File: src/rtl/demux5to1_reg.sv
// Registered 1-to-5 demultiplexer with per-slot valid/ready handshakes.
// Invalid selects are accepted and dropped, and tracked by a sticky flag and a saturating count.
module demux5to1_reg #(
  parameter int WIDTH = 16
) (
  input  logic             clk,
  input  logic             rst_n,
  input  logic [WIDTH-1:0] in_data,
  input  logic [2:0]       in_sel,
  input  logic             in_valid,
  output logic             in_ready,
  output logic [WIDTH-1:0] a0,
  output logic [WIDTH-1:0] a1,
  output logic [WIDTH-1:0] a2,
  output logic [WIDTH-1:0] a3,
  output logic [WIDTH-1:0] a4,
  output logic [4:0]       out_valid,
  input  logic [4:0]       out_ready,
  output logic             sel_err,
  output logic [7:0]       drop_cnt,
  input  logic             err_clr
);

  logic [WIDTH-1:0] r_data [5];
  logic [4:0]       r_valid;
  logic             r_sel_err;
  logic [7:0]       r_drop_cnt;

  logic [4:0] w_sel_hot;
  logic       w_sel_ok;
  logic [4:0] w_slot_free;
  logic       w_in_ready;
  logic       w_xfer;
  logic       w_drop;
  logic [4:0] w_load;
  logic [4:0] w_take;

  // NOTE: every always_comb output gets a default first, so no path can infer a latch.
  always_comb begin
    w_sel_hot = 5'b00000;
    w_sel_ok  = 1'b1;
    case (in_sel)
      3'd0:    w_sel_hot = 5'b00001;
      3'd1:    w_sel_hot = 5'b00010;
      3'd2:    w_sel_hot = 5'b00100;
      3'd3:    w_sel_hot = 5'b01000;
      3'd4:    w_sel_hot = 5'b10000;
      default: w_sel_ok  = 1'b0;
    endcase
  end

  // A slot can accept when empty or when its consumer drains it this same cycle.
  assign w_slot_free = ~r_valid | out_ready;
  assign w_in_ready  = w_sel_ok ? |(w_sel_hot & w_slot_free) : 1'b1;
  assign w_xfer      = in_valid & w_in_ready;
  assign w_drop      = w_xfer & ~w_sel_ok;
  assign w_load      = w_sel_hot & {5{w_xfer}};
  assign w_take      = r_valid & out_ready;

  // NOTE: the data registers are reset too, because a0-a4 must read zero during reset.
  always_ff @(posedge clk or negedge rst_n) begin
    if (!rst_n) begin
      for (int i = 0; i < 5; i++) r_data[i] <= '0;
    end else begin
      for (int i = 0; i < 5; i++) begin
        if (w_load[i]) r_data[i] <= in_data;
      end
    end
  end

  // NOTE: sequential state uses non-blocking assignments so every flop samples pre-edge values.
  always_ff @(posedge clk or negedge rst_n) begin
    if (!rst_n) begin
      r_valid <= 5'b00000;
    end else begin
      r_valid <= w_load | (r_valid & ~w_take);
    end
  end

  // A clear coinciding with a drop leaves the drop counted.
  always_ff @(posedge clk or negedge rst_n) begin
    if (!rst_n) begin
      r_sel_err  <= 1'b0;
      r_drop_cnt <= 8'd0;
    end else if (err_clr) begin
      r_sel_err  <= w_drop;
      r_drop_cnt <= w_drop ? 8'd1 : 8'd0;
    end else if (w_drop) begin
      r_sel_err  <= 1'b1;
      if (r_drop_cnt != 8'hFF) r_drop_cnt <= r_drop_cnt + 8'd1;
    end
  end

  assign in_ready  = w_in_ready;
  assign a0        = r_data[0];
  assign a1        = r_data[1];
  assign a2        = r_data[2];
  assign a3        = r_data[3];
  assign a4        = r_data[4];
  assign out_valid = r_valid;
  assign sel_err   = r_sel_err;
  assign drop_cnt  = r_drop_cnt;

endmodule
File: config.mk
export PLATFORM = ihp-sg13g2
export DESIGN_NAME = demux5to1_reg
export DESIGN_NICKNAME = d
export VERILOG_FILES = /design/src/rtl/demux5to1_reg.sv
export SDC_FILE = /design/constraint.sdc
export NUM_CORES = 1
export LEC_CHECK = 0
export ABC_AREA = 1
export BUFFER_PORTS_ARGS = -buffer_cell sg13g2_buf_2
export CORE_ASPECT_RATIO = 1.2
export CORE_MARGIN = 25
export CORE_UTILIZATION = 39
export DETAILED_ROUTE_END_ITERATION = 16
export PLACE_DENSITY = 0.63
export SYNTH_ARGS = -nofsm -noshare
export SYNTH_HDL_FRONTEND = slang
export SYNTH_SLANG_ARGS = --single-unit
export TNS_END_PERCENT = 10
File: constraint.sdc
create_clock -name clk -period 1.45 [get_ports clk]
set_clock_uncertainty 0.2 [all_clocks]
set_input_delay 0.2175 -clock clk [delete_from_list [all_inputs] [get_ports clk]]
set_output_delay 0.2175 -clock clk [all_outputs]
set_load 0.005 [all_outputs]
==> results.py, run 1 <==
metrics = {
    "timing": {
        "drv_slew": 0,
        "fin_crit_ps": 1470,
        "whs_ps": 85.6,
        "drv_fanout": 1,
        "setup_viol": 1,
        "slew_headroom_pct": 91.0,
        "hold_violations": 0,
        "worst_slack_ps": -16.4,
        "finalCritPeriodShare_pct": 101,
        "worstMarginPinSlew_ps": 226,
        "rsz0062_at_grt": "true",
        "fmax_mhz": 682,
    },
    "logic_synthesis": {
        "netlist_instances": 460,
        "synth_cell_types": 17,
        "yosysSeqAreaShare_pct": 60.0,
        "synth.avg_cell_area_um2": 16.7,
        "ys_warn_count": 1,
        "syn-cell-area_um2": 7680,
        "syn_nets": 488,
        "synth-seq-cells": 94,
    },
    "placement": {
        "place_area_um2": 9330,
        "place_congestion": 0.575,
        "io_buffers": 122,
        "post-place-ws_ps": -227,
        "post-dp-hpwl_mm": 16.4,
    },
    "critical_path": {
        "cp_data_required_time_ps": 1030,
        "worst-setup-path-type": "reg2out",
        "critPathMaxFanout": 3,
        "cp_data_arrival_time_ps": 1050,
        "r2r_setup_slack_ps": 30,
        "cp-start-kind": "flip-flop",
        "reg2regPathDepth": 10,
        "crit_path_end_kind": "primary output",
    },
    "outcome": {
        "violations": "fanout limit, setup timing",
        "status": "finished with violations",
    },
    "drt": {
        "ant_nets": 0,
        "wl_per_cell_um": 30.0,
        "vias_per_cell": 5.82,
        "metal2_length_mm": 10.6,
        "drc": 0,
        "drt_first_pass_iters": 4,
        "top_layer_used": "Metal5",
        "via_count": 3999,
        "metal3WireLength_mm": 9.34,
        "drt_iter0_markers": 207,
        "wl_metal4_um": 717,
        "wirelength_mm": 20.6,
    },
    "die": {
        "dieHeight_um": 204,
        "tapCellCount": 0,
        "coreArea_um2": 19200,
        "rows": 40,
        "die-area_um2": 36300,
        "initial_core_util_pct": 39.9,
        "die_w_um": 178,
        "pin_count": 123,
    },
    "global_route": {
        "grt.total_usage_pct": 7.79,
        "antenna_found_initial": 0,
        "grt_pass1_vias": 4144,
        "grt_max_degree": 17,
        "grt_pass1_wl_mm": 30.6,
        "gr-total-overflow": 0,
    },
    "clock_tree": {
        "htreeDepth": 4,
        "cts_made_buffers": 17,
        "cts_tree": "done",
        "clk_path_buf_depth": 2,
        "clk_latency_ps": 300,
        "root_buffer": "buf_8",
        "clock-sinks": 94,
        "clk_pin_slew_worst_paths_ps": 30,
    },
    "pwr": {
        "finalPower_w": 0.00790,
        "cellLeakagePower_nw": 614,
        "ir_drop_uv": 10400,
        "p_per_area_nw_per_um2": 747,
    },
    "finish": {
        "nets": 715,
        "area_delta_synth_final_pct": 37.7,
        "utilization_pct": 55.0,
        "diodes": 0,
        "drive_gt1_share_pct": 27.5,
        "final_area_um2": 10600,
    },
    "hold_path": {
        "hold_path_class": "reg2reg",
        "min_delay_path_depth": 2,
    },
    "job": {
        "cap_violations": 0,
    },
}
## state kept, by name, summed over array words and instances (netlist names)
| signal | count |
|---|---|
| a2 | 16 |
| sel_err | 1 |
| out_valid | 5 |
| a3 | 16 |
| a4 | 16 |
| a0 | 16 |
| a1 | 16 |
| drop_cnt | 8 |
## per-layer routing
metal	vias to the layer above	track usage, %
Metal1	2092	-
Metal2	1821	19.0
Metal3	84	12.5
Metal4	2	0.308
Metal5	-	0
## cell usage in the layout (no fill, tap or decap)
cell type and count:
inv_1 14, a21oi_1 4, nor2b_2 3, inv_2 2, nand4_1 81, nor2_2 4
nand3_1 17, nor2_1 11, a21o_1 1, nand2b_1 5, buf_1 61, nand2_1 179
dlygate4sd3_1 24, dfrbpq_1 94, nor2b_1 1, nor3_1 6, buf_2 146, buf_16 16
buf_8 8, nand2b_2 1, nor3_2 3, buf_4 6
## worst paths after layout
kind / start / end
max in group asynchronous: rst_n / a4[13]
hold / removal: a1[2] / a1[2]
setup reg to reg: out_valid[2] / a2[12]
setup / recovery: out_valid[2] / in_ready
hold reg to reg: a1[2] / a1[2]
min in group asynchronous: rst_n / a3[11]
## synthesized netlist by cell type (all sizes together)
cell type    n  area, µm²
nor3         9       88.9
a21o         1       12.7
nand4       81        882
a21oi        4       36.3
dfrbpq      94       4600
inv         14       79.8
nor2        15        109
nand3       17        154
buf         36        323
nand2b       6       54.4
nor2b        4       36.3
nand2      179       1300
## cell families (layout without fill, tap and decap cells)
| logic type | Yosys count | in the layout | synth area share (%) |
|---|---|---|---|
| buffers and inverters | 50 | 277 | 5.24 |
| DFF | 94 | 94 | 60.0 |
| AOI/OAI and AO/OA | 5 | 5 | 0.638 |
| and+or+nand+nor | 311 | 311 | 34.2 |
## power breakdown
group          switching [W]  internal, W  total, W
Combinational       0.000532     0.000540   0.00107
Sequential          0.000194      0.00421   0.00441
Clock               0.000761      0.00165   0.00242
## critical path, cell delays in order (launching register included)
cell      delay (ps)
dfrbpq_1         200
nor2b_2          130
nor2_1            50
nor2_2            50
nand3_1          130
buf_2            120
buf_2             80
## through the flow
| step | std cells | TNS, ps |
|---|---|---|
| CTS | 686 | -69.0 |
| global placement | 639 | -1440 |
| detailed placement | 640 | -7000 |
| global route | 687 | -3130 |
| finish | 687 | -16.4 |
| floorplan | 460 | 0 |
## layout make-up
cell class              count  area [µm²]
repair buffers            244        2410
clock buffers              17         749
inverters                  14        79.8
fillers                  1062        8660
multi-input cells         316        2720
flip-flops and latches     94        4600
clock inverters             2        10.9
## what timing repair did
item	in CTS	in global routing
hold buffers	24	0
gates resized for setup	8	9
setup endpoints to repair	15	76
hold endpoints to repair	91	0
pin swaps	3	2
gates cloned	0	0
setup buffers	3	1
No activity file was read; power rests on OpenSTA's default activity.
==> run 2: changes to the inputs <==
--- a/config.mk
+++ b/config.mk
@@ -7,11 +7,14 @@
 export LEC_CHECK = 0
 export ABC_AREA = 1
 export BUFFER_PORTS_ARGS = -buffer_cell sg13g2_buf_2
+export CELL_PAD_IN_SITES_DETAIL_PLACEMENT = 1
+export CELL_PAD_IN_SITES_GLOBAL_PLACEMENT = 1
 export CORE_ASPECT_RATIO = 1.2
 export CORE_MARGIN = 25
-export CORE_UTILIZATION = 39
+export CORE_UTILIZATION = 37
 export DETAILED_ROUTE_END_ITERATION = 16
-export PLACE_DENSITY = 0.63
+export GPL_TIMING_DRIVEN = 0
+export PLACE_DENSITY = 0.75
 export SYNTH_ARGS = -nofsm -noshare
 export SYNTH_HDL_FRONTEND = slang
 export SYNTH_SLANG_ARGS = --single-unit
==> run 2 against run 1 <==
The run still ends with fanout limit, setup timing unresolved. Global-route usage grew 0.78 points. Die area grew 4.0%. Sequential share of layout area decreased by 1.4 points. First-iteration DRC count up 18%. Critical path type is now in2reg.
==> results.py, run 2 (synthesis gave the netlist of run 1 again) <==
metrics = {
    "outcome": {
        "status": "finished with violations",
        "violations": "fanout limit, setup timing",
    },
    "placement": {
        "io_buffers": 120,
        "place_congestion": 0.556,
        "post-dp-hpwl_mm": 18.0,
        "dpl.cell_count": 628,
        "post-place-ws_ps": -500,
    },
    "pwr": {
        "seqPwrFrac_pct": 54.6,
        "switching_share_pct": 19.9,
        "p_per_area_nw_per_um2": 739,
        "ir_drop_uv": 13800,
        "switchingPower_w": 0.00161,
        "clockPowerShare_pct": 30.2,
        "p_int_w": 0.00648,
        "cellLeakagePower_nw": 600,
        "combPwrFrac_pct": 15.1,
    },
    "critical_path": {
        "cp-start-kind": "input pin",
        "cp_data_required_time_ps": 1420,
        "crit_path_end_kind": "flip-flop",
        "worst-setup-path-type": "in2reg",
        "critPathMaxFanout": 8,
        "r2r_setup_slack_ps": -190,
        "cp_data_arrival_time_ps": 1620,
    },
    "clock_tree": {
        "cts_tree": "done",
        "clk_pin_slew_worst_paths_ps": 30,
        "cts_made_buffers": 17,
        "clk_latency_ps": 290,
        "clock-sinks": 94,
        "htreeDepth": 4,
        "root_buffer": "buf_8",
        "clk_path_buf_depth": 2,
    },
    "die": {
        "tapCellCount": 0,
        "coreArea_um2": 20300,
        "die_w_um": 182,
        "dieHeight_um": 208,
        "initial_core_util_pct": 37.8,
        "pin_count": 123,
        "die-area_um2": 37700,
        "rows": 41,
    },
    "drt": {
        "drt_first_pass_iters": 4,
        "wirelength_mm": 24.3,
        "via_count": 4327,
        "drc": 0,
        "wl_per_cell_um": 35.5,
        "vias_per_cell": 6.32,
        "drt_iter0_markers": 244,
        "ant_nets": 0,
    },
    "hold_path": {
        "hold_path_class": "in2reg",
    },
    "global_route": {
        "grt_pass1_vias": 4526,
        "antenna_found_initial": 0,
        "grt.total_usage_pct": 8.57,
        "grt_max_degree": 17,
        "grt_pass1_wl_mm": 35.3,
        "gr-total-overflow": 0,
    },
    "timing": {
        "setup_viol": 62,
        "drv_slew": 0,
        "finalCritPeriodShare_pct": 114,
        "drv_fanout": 1,
        "fin_crit_ps": 1660,
        "fin_setup_tns_ps": -7320,
        "fmax_mhz": 604,
        "whs_ps": 71.8,
        "slew_headroom_pct": 86.6,
        "rsz0062_at_grt": "true",
        "worst_slack_ps": -206,
        "worstMarginPinSlew_ps": 336,
        "hold_violations": 0,
    },
    "finish": {
        "drive_gt1_share_pct": 31.5,
        "layout_common_cells": "nand2_1 (158), buf_2 (127), dfrbpq_1 (89)",
        "fillCellCount": 1362,
        "diodes": 0,
        "multi_input_area_um2": 2790,
        "register_area_um2": 4610,
        "nets": 713,
        "final_common_cell": "nand2_1",
        "utilization_pct": 53.9,
        "area_delta_synth_final_pct": 42.6,
        "stdcell_count": 685,
    },
    "job": {
        "cap_violations": 0,
    },
}
==> run 2: cell type report <==
class	instances	share of cell area (%)
clock inverter	2	0.0994
sequential	94	42.1
buffer	35	4.49
inverter	14	0.729
timing repair buffer	207	20.3
multi-input combinational	316	25.5
clock buffer	17	6.84
==> run 2: routing by layer <==
layer	track usage, %	wire length [µm]	part of all wire, %	vias up
Metal1	-	-	-	2089
Metal2	22.6	13400	55	2110
Metal3	12.6	10100	42	118
Metal4	0.302	764	3.1	10
Metal5	0	69	0.28	-
==> run 2: timing repair <==
| item | in CTS | in global routing |
|---|---|---|
| setup endpoints to repair | 85 | 86 |
| setup buffers | 12 | 7 |
| pin swaps | 5 | 17 |
| hold endpoints to repair | 84 | 0 |
| gates resized for setup | 62 | 42 |
| hold buffers | 22 | 0 |
==> run 2: worst paths after layout <==
path	start	to	cells after the start
setup / recovery	in_sel[2]	a3[15]	14
min in group asynchronous	rst_n	out_valid[2]	3
hold reg to reg	a1[12]	a1[12]	2
setup reg to reg	out_valid[1]	a3[15]	12
hold / removal	in_valid	drop_cnt[0]	4
max in group asynchronous	rst_n	a1[4]	5
==> run 2: through the flow <==
stage               cell area, µm²  total power [W]
floorplan                     7680          0.00474
global placement              8770          0.00542
detailed placement            9120          0.00549
CTS                          10700          0.00807
global route                 11000          0.00836
finish                       11000          0.00809
==> run 2: critical path: stages <==
cell,delay (ps)
buf_2,70
inv_1,110
nand3_1,160
nor2_2,100
nor2_2,40
nand3_1,60
buf_4,110
buf_8,70
buf_16,70
buf_1,150
buf_2,140
buf_4,130
nand4_1,120
nand2_1,80
==> run 2: power by group through the flow <==
stage,Sequential [W],Combinational [W],Clock (W)
6_report,0.00442,0.00122,0.00245
5_1_grt,0.00446,0.00135,0.00255
4_1_cts,0.00441,0.00119,0.00247
3_5_place_dp,0.00443,0.00106,0
3_3_place_gp,0.00442,0.000994,0
2_1_floorplan,0.00440,0.000337,0
==> run 3: changes to the inputs <==
--- a/config.mk
+++ b/config.mk
@@ -11,10 +11,11 @@
 export CELL_PAD_IN_SITES_GLOBAL_PLACEMENT = 1
 export CORE_ASPECT_RATIO = 1.2
 export CORE_MARGIN = 25
-export CORE_UTILIZATION = 37
+export CORE_UTILIZATION = 39
 export DETAILED_ROUTE_END_ITERATION = 16
 export GPL_TIMING_DRIVEN = 0
 export PLACE_DENSITY = 0.75
+export SLEW_MARGIN = 5
 export SYNTH_ARGS = -nofsm -noshare
 export SYNTH_HDL_FRONTEND = slang
 export SYNTH_SLANG_ARGS = --single-unit
==> constraint.sdc (replaced) <==
create_clock -name clk -period 1.8 [get_ports clk]
set_clock_uncertainty 0.2 [all_clocks]
set_input_delay 0.27 -clock clk [delete_from_list [all_inputs] [get_ports clk]]
set_output_delay 0.27 -clock clk [all_outputs]
set_load 0.005 [all_outputs]
==> run 3 against run 2 <==
The run still ends with fanout limit, setup timing unresolved. Global-route usage is essentially flat. Utilization shrank 0.64 points. Total power shrank 21%. Worst setup slack gained 200 ps. Critical path depth shrank 2. Non-clock buffer count shrank 20. Largest power group unchanged.
==> results.py, run 3 (synthesis gave the netlist of run 1 again) <==
metrics = {
    "die": {
        "rows": 40,
        "initial_core_util_pct": 39.9,
        "pin_count": 123,
        "die-area_um2": 36300,
        "die_w_um": 178,
        "dieHeight_um": 204,
        "tapCellCount": 0,
        "coreArea_um2": 19200,
    },
    "placement": {
        "post-dp-hpwl_mm": 17.8,
        "io_buffers": 120,
        "place_congestion": 0.545,
        "post-place-ws_ps": -384,
    },
    "pwr": {
        "p_int_w": 0.00515,
        "p_per_area_nw_per_um2": 625,
        "finalPower_w": 0.00641,
        "seqPwrFrac_pct": 55.3,
        "ir_drop_uv": 19000,
        "switching_share_pct": 19.6,
        "cellLeakagePower_nw": 563,
        "switchingPower_w": 0.00126,
        "combPwrFrac_pct": 14.1,
        "clockPowerShare_pct": 30.7,
    },
    "global_route": {
        "antenna_found_initial": 0,
        "grt_pass1_vias": 4305,
        "grt_max_degree": 17,
        "grt.total_usage_pct": 8.62,
        "gr-total-overflow": 0,
        "grt_pass1_wl_mm": 33.9,
    },
    "timing": {
        "finalCritPeriodShare_pct": 100,
        "drv_fanout": 1,
        "setup_viol": 1,
        "drv_slew": 0,
        "fmax_mhz": 553,
        "worst_slack_ps": -7.86,
        "fin_setup_tns_ps": -7.86,
        "rsz0062_at_grt": "true",
        "worstMarginPinSlew_ps": 351,
        "slew_headroom_pct": 86.0,
        "hold_violations": 0,
        "fin_crit_ps": 1810,
    },
    "drt": {
        "metal3WireLength_mm": 9.77,
        "drt_first_pass_iters": 7,
        "wirelength_mm": 23.3,
        "drt_iter0_markers": 294,
        "wl_per_cell_um": 35.0,
        "metal2_length_mm": 12.8,
        "ant_nets": 0,
        "via_count": 4194,
        "drc": 0,
        "wl_metal4_um": 750,
        "vias_per_cell": 6.31,
    },
    "outcome": {
        "status": "finished with violations",
        "violations": "fanout limit, setup timing",
    },
    "job": {
        "cap_violations": 0,
    },
    "hold_path": {
        "hold_start": "err_clr",
        "whs_endpoint": "drop_cnt[7]",
        "min_delay_path_depth": 2,
        "hold_path_class": "in2reg",
    },
    "clock_tree": {
        "clock-sinks": 94,
        "cts_tree": "done",
        "htreeDepth": 4,
        "root_buffer": "buf_8",
        "cts_made_buffers": 17,
        "clk_path_buf_depth": 2,
        "clk_latency_ps": 290,
        "clk_pin_slew_worst_paths_ps": 30,
    },
    "finish": {
        "final_common_cell": "nand2_1",
        "area_delta_synth_final_pct": 33.5,
        "drive_gt1_share_pct": 26.2,
        "layout_common_cells": "nand2_1 (179), buf_2 (140), dfrbpq_1 (94)",
        "nets": 693,
        "diodes": 0,
    },
    "critical_path": {
        "cp_data_required_time_ps": 1330,
        "reg2regPathDepth": 13,
        "crit_top_cell": "buf_1",
        "cpPeakStageDelay_ps": 180,
        "rr_startpoint": "out_valid[4]",
        "cp_cell_sequence": "buf_1, buf_1, buf_1, buf_1, buf_1, buf_1, buf_1, buf_1, buf_1, buf_1, buf_2, buf_2",
        "crit_path_end_kind": "primary output",
        "worst-setup-path-type": "reg2out",
        "reg2reg_to": "a4[8]",
        "r2r_setup_slack_ps": 180,
        "cp_data_arrival_time_ps": 1340,
        "crit_slowest_cell": "dfrbpq_1",
        "cp-start-kind": "flip-flop",
        "critPathMaxFanout": 2,
    },
}
run 3: stage by stage:
stage	instance area [µm²]	utilization [%]	std cells	hold WS, ps
4_1_cts	10100	52.3	655	1.36
3_5_place_dp	9110	47.4	627	77.6
3_3_place_gp	8770	45.6	580	75.9
6_report	10200	53.3	665	18.7
2_1_floorplan	7680	-	460	72.7
5_1_grt	10200	53.3	665	6.00
run 3: how the worst max path moves through the flow:
stage / startpoint / end / slack [ps] / cells past startpoint
finish: out_valid[0] / out_valid[0] / -8 / 12
global route: out_valid[0] / out_valid[0] / -160 / 12
CTS: out_valid[0] / in_ready / 5 / 10
detailed placement: in_sel[1] / in_ready / -380 / 12
global placement: rst_n / a4[14] / -100 / 1
floorplan: in_sel[1] / a3[10] / 340 / 11
run 3: power by group through the flow:
stage	logic, W	registers [W]	clock network, W
after floorplan	0.000271	0.00355	0
after global placement	0.000809	0.00355	0
after detailed placement	0.000864	0.00356	0
after CTS	0.000895	0.00354	0.00199
after global routing	0.00101	0.00357	0.00206
final	0.000902	0.00354	0.00197
run 3: repair_timing:
item,CTS,global route
gates resized for setup,12,12
pin swaps,1,2
hold endpoints to repair,8,0
setup endpoints to repair,19,19
setup buffers,3,11
hold buffers,6,0
run 3: critical path, delay by kind of cell (launching register included):
kind | cells | cell delay [ps]
flip-flops | 1 | 180
buffers and inverters | 12 | 880
run 3: layout make-up:
cell class	count	area (µm²)
plain buffers	36	359
clock buffers	17	749
clock inverters	2	10.9
fillers	1310	8980
inverters	14	79.8
multi-input cells	316	2700
flip-flops and latches	94	4600
repair buffers	186	1740
run 3: routing by layer:
metal	up-vias	part of all wire [%]	global-route usage [%]
Metal3	108	42	12.9
Metal4	3	3.2	0.123
Metal5	-	0.013	0
Metal2	2028	55	22.5
Metal1	2055	-	-
